`src/rtl/gpio_responder_if.sv`:
```
// Bus-side interface of the GPIO responder.
//   master : bus arbiter side; drives the strobes, address and write data, receives read data
//   slave  : GPIO responder side
//   memread_gpio   read strobe, one access per cycle it is high
//   memwrite_gpio  write strobe
//   addr_gpio      byte address, only [2:0] decoded by the responder
//   writedata_gpio write data
//   readdata_gpio  registered read data
interface gpio_responder_if;
    logic        memread_gpio;
    logic        memwrite_gpio;
    logic [15:0] addr_gpio;
    logic [7:0]  writedata_gpio;
    logic [7:0]  readdata_gpio;

    modport master (
        output memread_gpio,
        output memwrite_gpio,
        output addr_gpio,
        output writedata_gpio,
        input  readdata_gpio
    );

    modport slave (
        input  memread_gpio,
        input  memwrite_gpio,
        input  addr_gpio,
        input  writedata_gpio,
        output readdata_gpio
    );
endinterface

```
`src/rtl/gpio_responder.sv`:
```
// Memory-mapped GPIO peripheral: output/direction registers, synchronised pin inputs and
// per-bit edge detection with a sticky status register and a level irq.
// Ports:
//   clk      system clock, all state on posedge
//   reset    asynchronous active-low reset
//   bus      gpio_responder_if.slave (strobes, address, write data, registered read data)
//   gpio_in  asynchronous pin inputs
//   gpio_out pin output values (DOUT)
//   gpio_oe  pin output enables (DIR, 1 = drive)
//   irq      registered |(STAT & IEN)
// Register map (addr[2:0]): 0 DOUT, 1 DIR, 2 DIN (RO), 3 IEN, 4 STAT (W1C), 5 EDGE, 6/7 zero.
module gpio_responder #(
    parameter int unsigned WIDTH       = 8,
    parameter int unsigned SYNC_STAGES = 2
) (
    input  logic                 clk,
    input  logic                 reset,
    gpio_responder_if.slave      bus,
    input  logic [WIDTH-1:0]     gpio_in,
    output logic [WIDTH-1:0]     gpio_out,
    output logic [WIDTH-1:0]     gpio_oe,
    output logic                 irq
);

    localparam int unsigned CntW = $clog2(SYNC_STAGES + 1);

    typedef enum logic [0:0] {StWait, StArmed} state_e;

    state_e            state_q, state_d;
    logic [CntW-1:0]   cnt_q, cnt_d;
    logic              armed;

    logic [WIDTH-1:0]  dout_q, dout_d;
    logic [WIDTH-1:0]  dir_q, dir_d;
    logic [WIDTH-1:0]  ien_q, ien_d;
    logic [WIDTH-1:0]  stat_q, stat_d;
    logic [WIDTH-1:0]  edge_q, edge_d;
    logic [WIDTH-1:0]  sync_q [SYNC_STAGES];
    logic [WIDTH-1:0]  prev_q;
    logic [7:0]        readdata_q, readdata_d;
    logic              irq_q, irq_d;

    logic [2:0]        addr;
    logic [WIDTH-1:0]  wdata;
    logic [WIDTH-1:0]  pin_s;
    logic [WIDTH-1:0]  hit;
    logic [WIDTH-1:0]  w1c;
    logic [7:0]        rdata;

    // Upper address bits and write-data bits above WIDTH are intentionally ignored.
    logic unused_bus;
    assign unused_bus = ^{bus.addr_gpio[15:3], bus.writedata_gpio};

    assign addr  = bus.addr_gpio[2:0];
    assign wdata = bus.writedata_gpio[WIDTH-1:0];
    assign pin_s = sync_q[SYNC_STAGES-1];

    // Arming FSM: hold off edge recording until the synchroniser and prev register have
    // filled with real pin values, so pins already high at reset raise nothing.
    always_comb begin
        state_d = state_q;
        cnt_d   = cnt_q;
        armed   = 1'b0;
        unique case (state_q)
            StWait: begin
                if (cnt_q == CntW'(SYNC_STAGES)) begin
                    state_d = StArmed;
                end else begin
                    cnt_d = cnt_q + CntW'(1);
                end
            end
            StArmed: armed = 1'b1;
            default: state_d = StWait;
        endcase
    end

    always_comb begin
        dout_d = dout_q;
        dir_d  = dir_q;
        ien_d  = ien_q;
        edge_d = edge_q;
        w1c    = '0;
        if (bus.memwrite_gpio) begin
            case (addr)
                3'd0:    dout_d = wdata;
                3'd1:    dir_d  = wdata;
                3'd3:    ien_d  = wdata;
                3'd4:    w1c    = wdata;
                3'd5:    edge_d = wdata;
                default: ;
            endcase
        end

        // Per-bit select between rising and falling detection.
        hit = (edge_q & pin_s & ~prev_q) | (~edge_q & ~pin_s & prev_q);
        // Clear first, then set, so a new edge wins over a simultaneous W1C.
        stat_d = (stat_q & ~w1c) | (armed ? hit : '0);

        rdata = '0;
        case (addr)
            3'd0:    rdata[WIDTH-1:0] = dout_q;
            3'd1:    rdata[WIDTH-1:0] = dir_q;
            3'd2:    rdata[WIDTH-1:0] = pin_s;
            3'd3:    rdata[WIDTH-1:0] = ien_q;
            3'd4:    rdata[WIDTH-1:0] = stat_q;
            3'd5:    rdata[WIDTH-1:0] = edge_q;
            default: ;
        endcase
        readdata_d = bus.memread_gpio ? rdata : readdata_q;

        irq_d = |(stat_q & ien_q);
    end

    always_ff @(posedge clk or negedge reset) begin
        if (!reset) begin
            state_q    <= StWait;
            cnt_q      <= '0;
            dout_q     <= '0;
            dir_q      <= '0;
            ien_q      <= '0;
            stat_q     <= '0;
            edge_q     <= '0;
            prev_q     <= '0;
            readdata_q <= '0;
            irq_q      <= 1'b0;
            for (int unsigned i = 0; i < SYNC_STAGES; i++) begin
                sync_q[i] <= '0;
            end
        end else begin
            state_q    <= state_d;
            cnt_q      <= cnt_d;
            dout_q     <= dout_d;
            dir_q      <= dir_d;
            ien_q      <= ien_d;
            stat_q     <= stat_d;
            edge_q     <= edge_d;
            prev_q     <= pin_s;
            readdata_q <= readdata_d;
            irq_q      <= irq_d;
            sync_q[0]  <= gpio_in;
            for (int unsigned i = 1; i < SYNC_STAGES; i++) begin
                sync_q[i] <= sync_q[i-1];
            end
        end
    end

    assign bus.readdata_gpio = readdata_q;
    assign gpio_out          = dout_q;
    assign gpio_oe           = dir_q;
    assign irq               = irq_q;

endmodule

```
`src/flat_wrapper.sv`:
```
// flat-port wrapper written by rule: the top's interface ports become plain ports
module gpio_responder_flat 
#(
    parameter int unsigned WIDTH       = 8,
    parameter int unsigned SYNC_STAGES = 2
)
  (clk, reset, gpio_in, gpio_out, gpio_oe, irq, bus_memread_gpio, bus_memwrite_gpio, bus_addr_gpio, bus_writedata_gpio, bus_readdata_gpio);
  gpio_responder_if bus_i ();
  input  logic clk;
  input  logic reset;
  input  logic [WIDTH-1:0] gpio_in;
  output logic [WIDTH-1:0] gpio_out;
  output logic [WIDTH-1:0] gpio_oe;
  output logic irq;
  input wire logic [$bits(bus_i.memread_gpio)-1:0] bus_memread_gpio;
  input wire logic [$bits(bus_i.memwrite_gpio)-1:0] bus_memwrite_gpio;
  input wire logic [$bits(bus_i.addr_gpio)-1:0] bus_addr_gpio;
  input wire logic [$bits(bus_i.writedata_gpio)-1:0] bus_writedata_gpio;
  output wire logic [$bits(bus_i.readdata_gpio)-1:0] bus_readdata_gpio;
  assign bus_i.memread_gpio = bus_memread_gpio;
  assign bus_i.memwrite_gpio = bus_memwrite_gpio;
  assign bus_i.addr_gpio = bus_addr_gpio;
  assign bus_i.writedata_gpio = bus_writedata_gpio;
  assign bus_readdata_gpio = bus_i.readdata_gpio;
  gpio_responder #(.WIDTH(WIDTH), .SYNC_STAGES(SYNC_STAGES)) u_core (.clk(clk), .reset(reset), .bus(bus_i), .gpio_in(gpio_in), .gpio_out(gpio_out), .gpio_oe(gpio_oe), .irq(irq));
endmodule
```
`config.mk`:
```
export PLATFORM = ihp-sg13g2
export DESIGN_NAME = gpio_responder_flat
export DESIGN_NICKNAME = d
export VERILOG_FILES = /design/src/rtl/gpio_responder_if.sv /design/src/rtl/gpio_responder.sv /design/src/flat_wrapper.sv
export SDC_FILE = /design/constraint.sdc
export NUM_CORES = 1
export LEC_CHECK = 0
export BUFFER_PORTS_ARGS = -buffer_cell sg13g2_buf_2
export CORE_ASPECT_RATIO = 1.25
export CORE_MARGIN = 20
export CORE_UTILIZATION = 59
export CTS_CLUSTER_DIAMETER = 30
export DETAILED_ROUTE_END_ITERATION = 8
export GPL_ROUTABILITY_DRIVEN = 0
export PLACE_DENSITY = 0.85
export SYNTH_ARGS = -nofsm -noshare
export SYNTH_HDL_FRONTEND = slang
export SYNTH_SLANG_ARGS = --single-unit
```
`constraint.sdc`:
```
create_clock -name clk -period 1.6 [get_ports clk]
set_input_delay 0.4 -clock clk [delete_from_list [all_inputs] [get_ports clk]]
set_output_delay 0.4 -clock clk [all_outputs]
set_load 0.05 [all_outputs]
```
==> qor.csv, run 1 <==
stage,metric,value,unit
cts,clk_pin_slew,0.03,ns
logic_synthesis,synth_area_leaders,"dfrbpq_1 (63%), mux2_1 (14%), a22oi_1 (3.3%), a21oi_1 (2.3%), a21o_1 (2.1%)",
drt,drc_errors,0,
setup_path,critPathMaxFanout,3,
outcome,violations,max-fanout violations,
cts,h-tree-depth,4,
cts,cts_tree,done,
place,placed_area,6420,um^2
logic_synthesis,synthesis.area,5920,um^2
outcome,status,"finished, violations left",
cts,cts_resized,0,
setup_path,end_kind,output port,
floorplanning,die_w,130,um
sta,fin_setup_tns,0,ns
logic_synthesis,ys_ff_latch,76,
drt,firstDrtPassIters,4,
logic_synthesis,synth_cell_types,29,
cells_and_area,fin_area,6840,um^2
power_and_ir_drop,p_leak,217,nW
sta,worstMarginPinSlew,0.328,ns
sta,rsz0062_at_grt,no,
cts,cts_hold_buf,0,
global_routing,grt_pass1_vias,2282,
global_routing,grt_start_max_net_pins,17,
setup_path,path_buf_inv,1,
floorplanning,die_y,152,um
sta,fmax,916,MHz
place,dp_hpwl,7560,um
cts,clk_path_buf_depth,2,
logic_synthesis,yosysWarnings,1,
sta,drv_fanout,1,
setup_path,crit_type,flip-flop to output port,
global_routing,antenna_found_initial,0,
logic_synthesis,ys_seq_area_frac,0.629,
logic_synthesis,syn_avg_cell_area,23.3,um^2
cts,cts-root-buf,buf_4,
logic_synthesis,synth_top_cell_area_share,0.629,
place,port_buffers,47,
drt,num_vias,2198,
global_routing,track_usage,0.0750,
setup_path,cp_slowest_cell,dfrbpq_1,
setup_path,required,1.20,ns
logic_synthesis,syn-num-nets,290,
sta,min_period,1.09,ns
logic_synthesis,synthCells,254,
global_routing,overflow,0,
sta,finalClockSkew,0.00389,ns
cells_and_area,final_common_cell,dfrbpq_1,
worst_hold_path,holdCritPathClass,input pin to flip-flop,
cells_and_area,layout_common_cells,"dfrbpq_1 (76), buf_2 (50), mux2_1 (47)",
floorplanning,tap_cells,0,
drt,first_iter_violations,160,
cells_and_area,diodes,0,
cells_and_area,drive_gt1_frac,0.214,
cts,post-cts-setup-buffers,0,
logic_synthesis,synth_top_area_cell,dfrbpq_1,
drt,vias_per_cell,6.45,
sta,period_share,0.682,
sta,drv_slew,0,
setup_path,path_cells,buf_2,
power_and_ir_drop,ir_drop,4.72,mV
cells_and_area,nets,375,
floorplanning,core,9450,um^2
global_routing,grt_pass1_wl,15800,um
cts,tritoncts.num_buffers,17,
drt,wl_per_cell,29.7,um
sta,setup_viol,0,
setup_path,startpoint_type,flip-flop,
run,drv_cap,0,
sta,report.final.hold_viol_count,0,
setup_path,max_stage_delay,0.20,ns
cts,cts.sinks,76,
power_and_ir_drop,p_per_area,705,nW/um^2
sta,slew_headroom,0.869,
floorplanning,initial_core_util,0.626,
drt,antenna_left,0,
floorplanning,die_area,19700,um^2
floorplanning,rows,28,
drt,wirelength,10100,um
setup_path,path_delay_family,flip-flops,
cts,clock_latency,0.33,ns
cells_and_area,syn_to_final_growth,15.5,%
setup_path,crit_arrival,0.69,ns
floorplanning,io_pins,61,
## where the power goes
group          internal [mW]  switching (mW)  total (mW)
combinational          0.269           0.380       0.649
sequential              2.82           0.117        2.93
clock                  0.760           0.480        1.24
## logic make-up (layout without fill, tap and decap cells)
kind of cell	Yosys count	after routing	synth area share
buffers and inverters	27	114	0.0432
multiplexers	48	48	0.151
flip-flops	76	76	0.629
AO/OA/AOI/OAI	59	59	0.104
AND/OR/NAND/NOR	43	43	0.0705
XOR/XNOR	1	1	0.00245
## metrics by stage
stage                      util  hold WS, ns  power (mW)  instances  setup WS (ns)
final                     0.724        0.153        4.82        341          0.508
after global routing      0.724        0.120        4.97        341          0.443
after CTS                 0.724        0.142        4.84        341          0.496
after global placement    0.680        0.184        3.58        320          0.307
after detailed placement  0.680        0.186        3.60        320          0.300
after floorplan               -        0.184        3.38        254          0.535
## layout make-up
cell class | count | area, um^2
flip-flops and latches | 76 | 3720
fillers | 392 | 2610
multi-input cells | 151 | 1940
repair buffers | 75 | 651
clock buffers | 17 | 392
inverters | 18 | 111
clock inverters | 4 | 21.8
## Yosys cell counts
master and number:
buf_16 1, nor2b_1 4, a221oi_1 2, buf_1 2, nand3_1 1, nor2_2 1
nand2_1 7, o21ai_1 14, nor3_1 1, and3_1 1, nand4_1 1, nand3b_1 7
a21o_1 10, dfrbpq_1 76, a22oi_1 18, nor3_2 2, mux2_1 47, inv_1 17
nand2b_1 10, and2_1 2, inv_8 1, nor2_1 5, nand2_2 1, a21oi_1 15
buf_2 2, buf_4 3, xnor2_1 1, buf_8 1, mux4_1 1
## path summary, 6_finish.rpt
path	start	end	slack, ns	cells after the start
min reg2reg	u_core.sync_q[9]$_DFF_PN0_	u_core.pin_s[1]$_DFF_PN0_	0.19	0
max in group asynchronous	reset	u_core.ien_q[7]$_DFFE_PN0P_	0.82	3
min in group asynchronous	reset	u_core.sync_q[11]$_DFF_PN0_	0.28	1
max	u_core.gpio_out[2]$_DFFE_PN0P_	gpio_out[2]	0.51	1
max reg2reg	u_core.state_q$_DFF_PN0_	u_core.stat_q[6]$_DFF_PN0_	0.85	3
min	gpio_in[2]	u_core.sync_q[10]$_DFF_PN0_	0.15	1
## metal layers
layer	wire length (um)	global-route usage	vias up
Metal5	0	0	-
Metal4	354	0.000693	0
Metal3	4030	0.110	57
Metal2	5740	0.198	991
Metal1	-	-	1150
## state kept, by name, summed over array words and instances (netlist names)
signal / count
u_core.bus.readdata_gpio: 8
u_core.prev_q: 8
u_core.stat_q: 8
u_core.edge_q: 8
u_core.sync_q: 8
u_core.gpio_oe: 8
u_core.ien_q: 8
u_core.irq: 1
u_core.state_q: 1
u_core.cnt_q: 2
u_core.pin_s: 8
u_core.gpio_out: 8
Note: power is estimated with default switching activity, not from simulation.
==> run 2: changes to the inputs <==
--- a/config.mk
+++ b/config.mk
@@ -5,14 +5,15 @@
 export SDC_FILE = /design/constraint.sdc
 export NUM_CORES = 1
 export LEC_CHECK = 0
+export ABC_AREA = 1
 export BUFFER_PORTS_ARGS = -buffer_cell sg13g2_buf_2
 export CORE_ASPECT_RATIO = 1.25
 export CORE_MARGIN = 20
-export CORE_UTILIZATION = 59
+export CORE_UTILIZATION = 50
 export CTS_CLUSTER_DIAMETER = 30
 export DETAILED_ROUTE_END_ITERATION = 8
 export GPL_ROUTABILITY_DRIVEN = 0
-export PLACE_DENSITY = 0.85
+export PLACE_DENSITY = 0.76
 export SYNTH_ARGS = -nofsm -noshare
 export SYNTH_HDL_FRONTEND = slang
 export SYNTH_SLANG_ARGS = --single-unit
==> constraint.sdc (replaced) <==
create_clock -name clk -period 0.9 [get_ports clk]
set_input_delay 0.225 -clock clk [delete_from_list [all_inputs] [get_ports clk]]
set_output_delay 0.225 -clock clk [all_outputs]
set_load 0.05 [all_outputs]
==> run 2 against run 1 <==
The flow still finishes with violations (max-fanout violations). Sequential power is 77% higher. Register-to-register slack worse by 0.64 ns. Critical path depth stayed put. Sequential share of layout area is 6.9 points lower. Synthesized area is 2.8% higher. Worst setup slack worse by 0.47 ns. Flip-flop and latch count stayed put. Core utilization is 3.6 points lower. Wire length is 17% higher. Highest routed layer is now Metal5.
==> qor.csv, run 2 <==
stage,metric,value,unit
power_and_ir_drop,p_per_area,1110,nW/um^2
sta,fmax,1160,MHz
floorplanning,tap_cells,0,
place,dp_hpwl,8800,um
setup_path,rr_startpoint,u_core.stat_q[6]$_DFF_PN0_,
setup_path,crit_type,flip-flop to output port,
sta,period_share,0.958,
logic_synthesis,synth_top_cell_area_share,0.612,
cts,h-tree-depth,4,
floorplanning,rows,31,
global_routing,antenna_found_initial,0,
power_and_ir_drop,finalPower,8.80,mW
cts,clk_pin_slew,0.03,ns
cells_and_area,drive_gt1_frac,0.247,
setup_path,critPathMaxFanout,3,
cts,cts.sinks,76,
setup_path,cp-endpoint,gpio_out[6],
logic_synthesis,synth_area_leaders,"dfrbpq_1 (61%), nand2_1 (9.2%), o21ai_1 (8.1%), nand3_1 (5.7%), nor2_1 (3.9%)",
floorplanning,die_area,22600,um^2
setup_path,r2r-end,u_core.irq$_DFF_PN0_,
sta,rsz0062_at_grt,yes,
sta,min_period,0.862,ns
setup_path,crit_arrival,0.64,ns
cts,clk_path_buf_depth,2,
power_and_ir_drop,p_leak,298,nW
setup_path,reg2reg_depth,4,
logic_synthesis,synth_cell_types,21,
logic_synthesis,yosysWarnings,1,
setup_path,path_delay_family,flip-flops,
sta,worstMarginPinSlew,0.241,ns
cts,cts-root-buf,buf_4,
place,port_buffers,47,
cts,clock_latency,0.33,ns
logic_synthesis,ys_ff_latch,76,
power_and_ir_drop,ir_drop,11.2,mV
global_routing,grt_pass1_wl,18900,um
cells_and_area,syn_to_final_growth,30.3,%
worst_hold_path,holdCritPathClass,input pin to async pin,
drt,first_iter_violations,203,
logic_synthesis,ys_seq_area_frac,0.612,
setup_path,max_stage_delay,0.21,ns
drt,num_vias,2875,
logic_synthesis,synthesis.area,6080,um^2
sta,finalClockSkew,0.00523,ns
cells_and_area,multi_input_area,1990,um^2
drt,wl_per_cell,24.7,um
drt,drc_errors,0,
global_routing,track_usage,0.0756,
drt,vias_per_cell,5.98,
setup_path,required,0.67,ns
sta,setup_viol,0,
floorplanning,io_pins,61,
cells_and_area,final_common_cell,nand2_1,
setup_path,path_cells,buf_8,
sta,slew_headroom,0.904,
logic_synthesis,syn_avg_cell_area,17.2,um^2
outcome,violations,max-fanout violations,
cells_and_area,nets,515,
drt,firstDrtPassIters,4,
setup_path,end_kind,output port,
global_routing,grt_start_max_net_pins,17,
floorplanning,initial_core_util,0.527,
global_routing,overflow,0,
drt,antenna_left,0,
floorplanning,die_y,163,um
global_routing,grt_pass1_vias,2796,
logic_synthesis,ys.flop_type,dfrbpq_1,
cells_and_area,fillers,522,
logic_synthesis,synth_top_area_cell,dfrbpq_1,
sta,drv_slew,0,
outcome,status,"finished, violations left",
setup_path,r2r_slack,0.21,ns
setup_path,cp_slowest_cell,dfrbpq_2,
run,drv_cap,0,
cells_and_area,fin_util,0.687,
cts,cts_tree,done,
cells_and_area,diodes,0,
sta,report.final.hold_viol_count,0,
setup_path,critPathLaunch,u_core.gpio_out[6]$_DFFE_PN0P_,
setup_path,path_buf_inv,1,
sta,fin_setup_tns,0,ns
floorplanning,core,11500,um^2
sta,whs,0.142,ns
drt,wirelength,11900,um
sta,drv_fanout,1,
logic_synthesis,synthCells,354,
floorplanning,die_w,139,um
setup_path,crit_cells,1,
logic_synthesis,syn-num-nets,390,
setup_path,startpoint_type,flip-flop,
logic_synthesis,yosysMostFrequentCell,nand2_1,
logic_synthesis,yosys-top-cells-count,"nand2_1 (77), dfrbpq_1 (76), o21ai_1 (54), nand3_1 (38), nor2_1 (33)",
cts,tritoncts.num_buffers,17,
cells_and_area,regArea,3770,um^2
cells_and_area,layout_common_cells,"nand2_1 (77), o21ai_1 (54), dfrbpq_1 (52)",
[run 2: changes by cell type after synthesis, sizes merged, moves of 6 or more]
cell | previous run | this run
nand2b | 10 | 3
nand3 | 1 | 38
nor2 | 6 | 34
inv | 18 | 24
o21ai | 14 | 54
a21o | 10 | 0
mux2 | 47 | 0
nand2 | 8 | 80
nand3b | 7 | 1
a22oi | 18 | 0
buf | 9 | 17
[run 2: final cells by class]
type | count | share of cell area
timing repair buffer | 123 | 0.205
multi-input combinational | 237 | 0.251
inverter | 24 | 0.0165
sequential | 76 | 0.475
clock buffer | 17 | 0.0494
clock inverter | 4 | 0.00275
[run 2: kinds of logic after synthesis]
group	after synthesis	synth area share
compound gates	72	0.109
xor+xnor	2	0.00477
buf+inv	41	0.0606
flops	76	0.612
simple gates	163	0.213
[run 2: how the worst min path moves through the flow]
stage | start | endpoint
2_1_floorplan | u_core.sync_q[8]$_DFF_PN0_ | u_core.pin_s[0]$_DFF_PN0_
3_3_place_gp | u_core.sync_q[14]$_DFF_PN0_ | u_core.pin_s[6]$_DFF_PN0_
3_5_place_dp | u_core.sync_q[8]$_DFF_PN0_ | u_core.pin_s[0]$_DFF_PN0_
4_1_cts | bus_memread_gpio | u_core.bus.readdata_gpio[5]$_DFFE_PN0P_
5_1_grt | reset | u_core.pin_s[2]$_DFF_PN0_
6_report | reset | u_core.pin_s[2]$_DFF_PN0_
[run 2: stage by stage]
stage / setup WS, ns / cells / instance area [um^2]
after floorplan: 0.00528 / 354 / 6080
after global placement: -0.126 / 442 / 6900
after detailed placement: -0.148 / 442 / 6900
after CTS: 0.000202 / 471 / 7770
after global routing: -0.0133 / 481 / 7930
final: 0.0376 / 481 / 7930
[run 2: per-layer routing]
metal   up-vias  track usage  wire, um
Metal4        2            0       531
Metal5        -            0         5
Metal3       92        0.109      4630
Metal1     1493            -         -
Metal2     1288        0.206      6710
[run 2: repair_timing]
item / CTS / global route
setup endpoints to repair: 24 / 20
setup buffers: 0 / 10
resized for setup: 55 / 19
hold buffers: 8 / 0
endpoints found under the hold margin: 8 / 0
[run 2: where the power goes]
part	total [mW]	switching (mW)	internal, mW
Combinational	1.35	0.727	0.627
Sequential	5.20	0.214	4.98
Clock	2.25	0.896	1.35
==> run 3: changes to the inputs <==
--- a/config.mk
+++ b/config.mk
@@ -5,7 +5,6 @@
 export SDC_FILE = /design/constraint.sdc
 export NUM_CORES = 1
 export LEC_CHECK = 0
-export ABC_AREA = 1
 export BUFFER_PORTS_ARGS = -buffer_cell sg13g2_buf_2
 export CORE_ASPECT_RATIO = 1.25
 export CORE_MARGIN = 20
@@ -13,7 +12,7 @@
 export CTS_CLUSTER_DIAMETER = 30
 export DETAILED_ROUTE_END_ITERATION = 8
 export GPL_ROUTABILITY_DRIVEN = 0
-export PLACE_DENSITY = 0.76
+export PLACE_DENSITY = 0.77
 export SYNTH_ARGS = -nofsm -noshare
 export SYNTH_HDL_FRONTEND = slang
 export SYNTH_SLANG_ARGS = --single-unit
==> run 3 against run 2 <==
The run still ends with max-fanout violations unresolved. Critical path depth is the same. Register-to-register slack got worse by 0.06 ns. Via count fell by 17%. Critical endpoint is now gpio_out[4].
==> qor.csv, run 3 (synthesized netlist as in run 1, its figures left out) <==
stage,metric,value,unit
setup_path,reg2reg_depth,4,
power_and_ir_drop,p_int,7.27,mW
cts,tritoncts.num_buffers,17,
setup_path,path_buf_inv,1,
sta,drv_slew,0,
drt,firstDrtPassIters,4,
floorplanning,rows,31,
setup_path,r2r_slack,0.15,ns
place,dp_hpwl,8060,um
cts,cts.sinks,76,
drt,vias_per_cell,6.15,
run,drv_cap,0,
sta,period_share,0.947,
global_routing,antenna_found_initial,0,
setup_path,path_delay_family,flip-flops,
outcome,status,"finished, violations left",
global_routing,overflow,0,
setup_path,crit_type,flip-flop to output port,
setup_path,cp-endpoint,gpio_out[4],
power_and_ir_drop,combPwrFrac,0.174,
worst_hold_path,holdCritPathClass,input pin to flip-flop,
sta,drv_fanout,1,
power_and_ir_drop,p_leak,295,nW
global_routing,grt_pass1_wl,17200,um
power_and_ir_drop,p_per_area,1150,nW/um^2
setup_path,rr_startpoint,u_core.gpio_out[6]$_DFFE_PN0P_,
setup_path,end_kind,output port,
sta,min_period,0.852,ns
drt,first_iter_violations,86,
setup_path,critPathLaunch,u_core.gpio_out[4]$_DFFE_PN0P_,
drt,wl_per_cell,27.8,um
sta,fmax,1170,MHz
place,port_buffers,47,
global_routing,grt_pass1_vias,2512,
sta,whs,0.0588,ns
sta,fin_setup_tns,0,ns
worst_hold_path,hold_start,bus_memread_gpio,
outcome,violations,max-fanout violations,
power_and_ir_drop,seq_power_share,0.584,
drt,num_vias,2372,
cts,clk_path_buf_depth,2,
drt,drc_errors,0,
setup_path,r2r-end,u_core.bus.readdata_gpio[6]$_DFFE_PN0P_,
power_and_ir_drop,switching_share,0.199,
floorplanning,die_y,162,um
setup_path,critPathMaxFanout,3,
floorplanning,initial_core_util,0.521,
setup_path,cp_slowest_cell,dfrbpq_2,
cts,clock_latency,0.33,ns
cells_and_area,final_common_cell,buf_8,
cts,cts-root-buf,buf_4,
cells_and_area,nets,420,
setup_path,required,0.67,ns
setup_path,max_stage_delay,0.20,ns
cts,clk_pin_slew,0.03,ns
global_routing,track_usage,0.0713,
sta,report.final.hold_viol_count,0,
sta,slew_headroom,0.925,
place,placed_area,6870,um^2
power_and_ir_drop,clkPwrFrac,0.242,
cells_and_area,layout_common_cells,"buf_8 (53), dfrbpq_1 (52), mux2_1 (47)",
drt,wirelength,10700,um
cells_and_area,drive_gt1_frac,0.313,
setup_path,crit_cells,1,
cells_and_area,diodes,0,
power_and_ir_drop,switchingPower,1.80,mW
setup_path,path_cells,buf_8,
floorplanning,die_area,22200,um^2
cells_and_area,fin_area,7910,um^2
cells_and_area,fillers,485,
setup_path,startpoint_type,flip-flop,
floorplanning,io_pins,61,
sta,setup_viol,0,
cells_and_area,syn_to_final_growth,33.7,%
cts,cts_tree,done,
cts,h-tree-depth,4,
sta,finalClockSkew,0.00567,ns
floorplanning,core,11400,um^2
floorplanning,die_w,137,um
sta,rsz0062_at_grt,yes,
power_and_ir_drop,ir_drop,9.99,mV
floorplanning,tap_cells,0,
drt,antenna_left,0,
sta,worstMarginPinSlew,0.189,ns
setup_path,crit_arrival,0.63,ns
global_routing,grt_start_max_net_pins,17,
cells_and_area,fin_util,0.696,
-- run 3: cell types whose count changed in the layout (fill, tap and decap cells not counted), sizes merged, moves of 3 or more --
| cell | previous run | this run |
|---|---|---|
| nand2 | 80 | 8 |
| mux2 | 0 | 47 |
| o21ai | 54 | 14 |
| nand3 | 38 | 1 |
| nor2 | 34 | 6 |
| a22oi | 0 | 18 |
| a21o | 0 | 10 |
| nand2b | 3 | 10 |
| inv | 28 | 22 |
| nand3b | 1 | 7 |
| buf | 132 | 129 |
-- run 3: cell type report --
class / instances / area [um^2] / share of cell area
Multi-Input combinational cell: 151 / 1940 / 0.245
Timing Repair Buffer: 120 / 1680 / 0.212
Clock buffer: 17 / 392 / 0.0496
Clock inverter: 4 / 21.8 / 0.00275
Sequential cell: 76 / 3770 / 0.476
Inverter: 18 / 111 / 0.0140
-- run 3: power groups by stage --
stage	registers [mW]	clock network, mW	logic, mW
after detailed placement	5.26	0	1.23
after CTS	5.29	2.24	1.50
after global routing	5.34	2.40	1.68
final	5.31	2.20	1.58
after floorplan	5.54	0	0.469
after global placement	5.24	0	1.20
-- run 3: how the worst min path moves through the flow --
stage / to / slack [ns] / depth (start not counted)
after floorplan: u_core.pin_s[0]$_DFF_PN0_ / 0.18 / 0
after global placement: u_core.pin_s[0]$_DFF_PN0_ / 0.18 / 0
after detailed placement: u_core.pin_s[7]$_DFF_PN0_ / 0.18 / 0
after CTS: u_core.bus.readdata_gpio[1]$_DFFE_PN0P_ / 0.04 / 2
after global routing: u_core.bus.readdata_gpio[1]$_DFFE_PN0P_ / 0.03 / 2
final: u_core.bus.readdata_gpio[1]$_DFFE_PN0P_ / 0.06 / 2
-- run 3: repair_timing --
| item | CTS | global route |
|---|---|---|
| setup buffers | 0 | 13 |
| gates resized for setup | 57 | 16 |
| hold endpoints to repair | 8 | 0 |
| setup endpoints to repair | 24 | 23 |
| hold buffers | 8 | 0 |
-- run 3: metal layers --
layer	share of wire	track usage	wire, um
Metal5	0	0	0
Metal3	0.41	0.104	4370
Metal2	0.55	0.194	5900
Metal4	0.045	0	485
-- run 3: per-stage QoR --
stage,setup WS [ns],total power [mW],instances
global placement,-0.107,6.45,344
floorplan,0.00972,6.00,254
global route,-0.0133,9.42,386
finish,0.0477,9.08,386
detailed placement,-0.173,6.49,344
CTS,0.000234,9.04,373
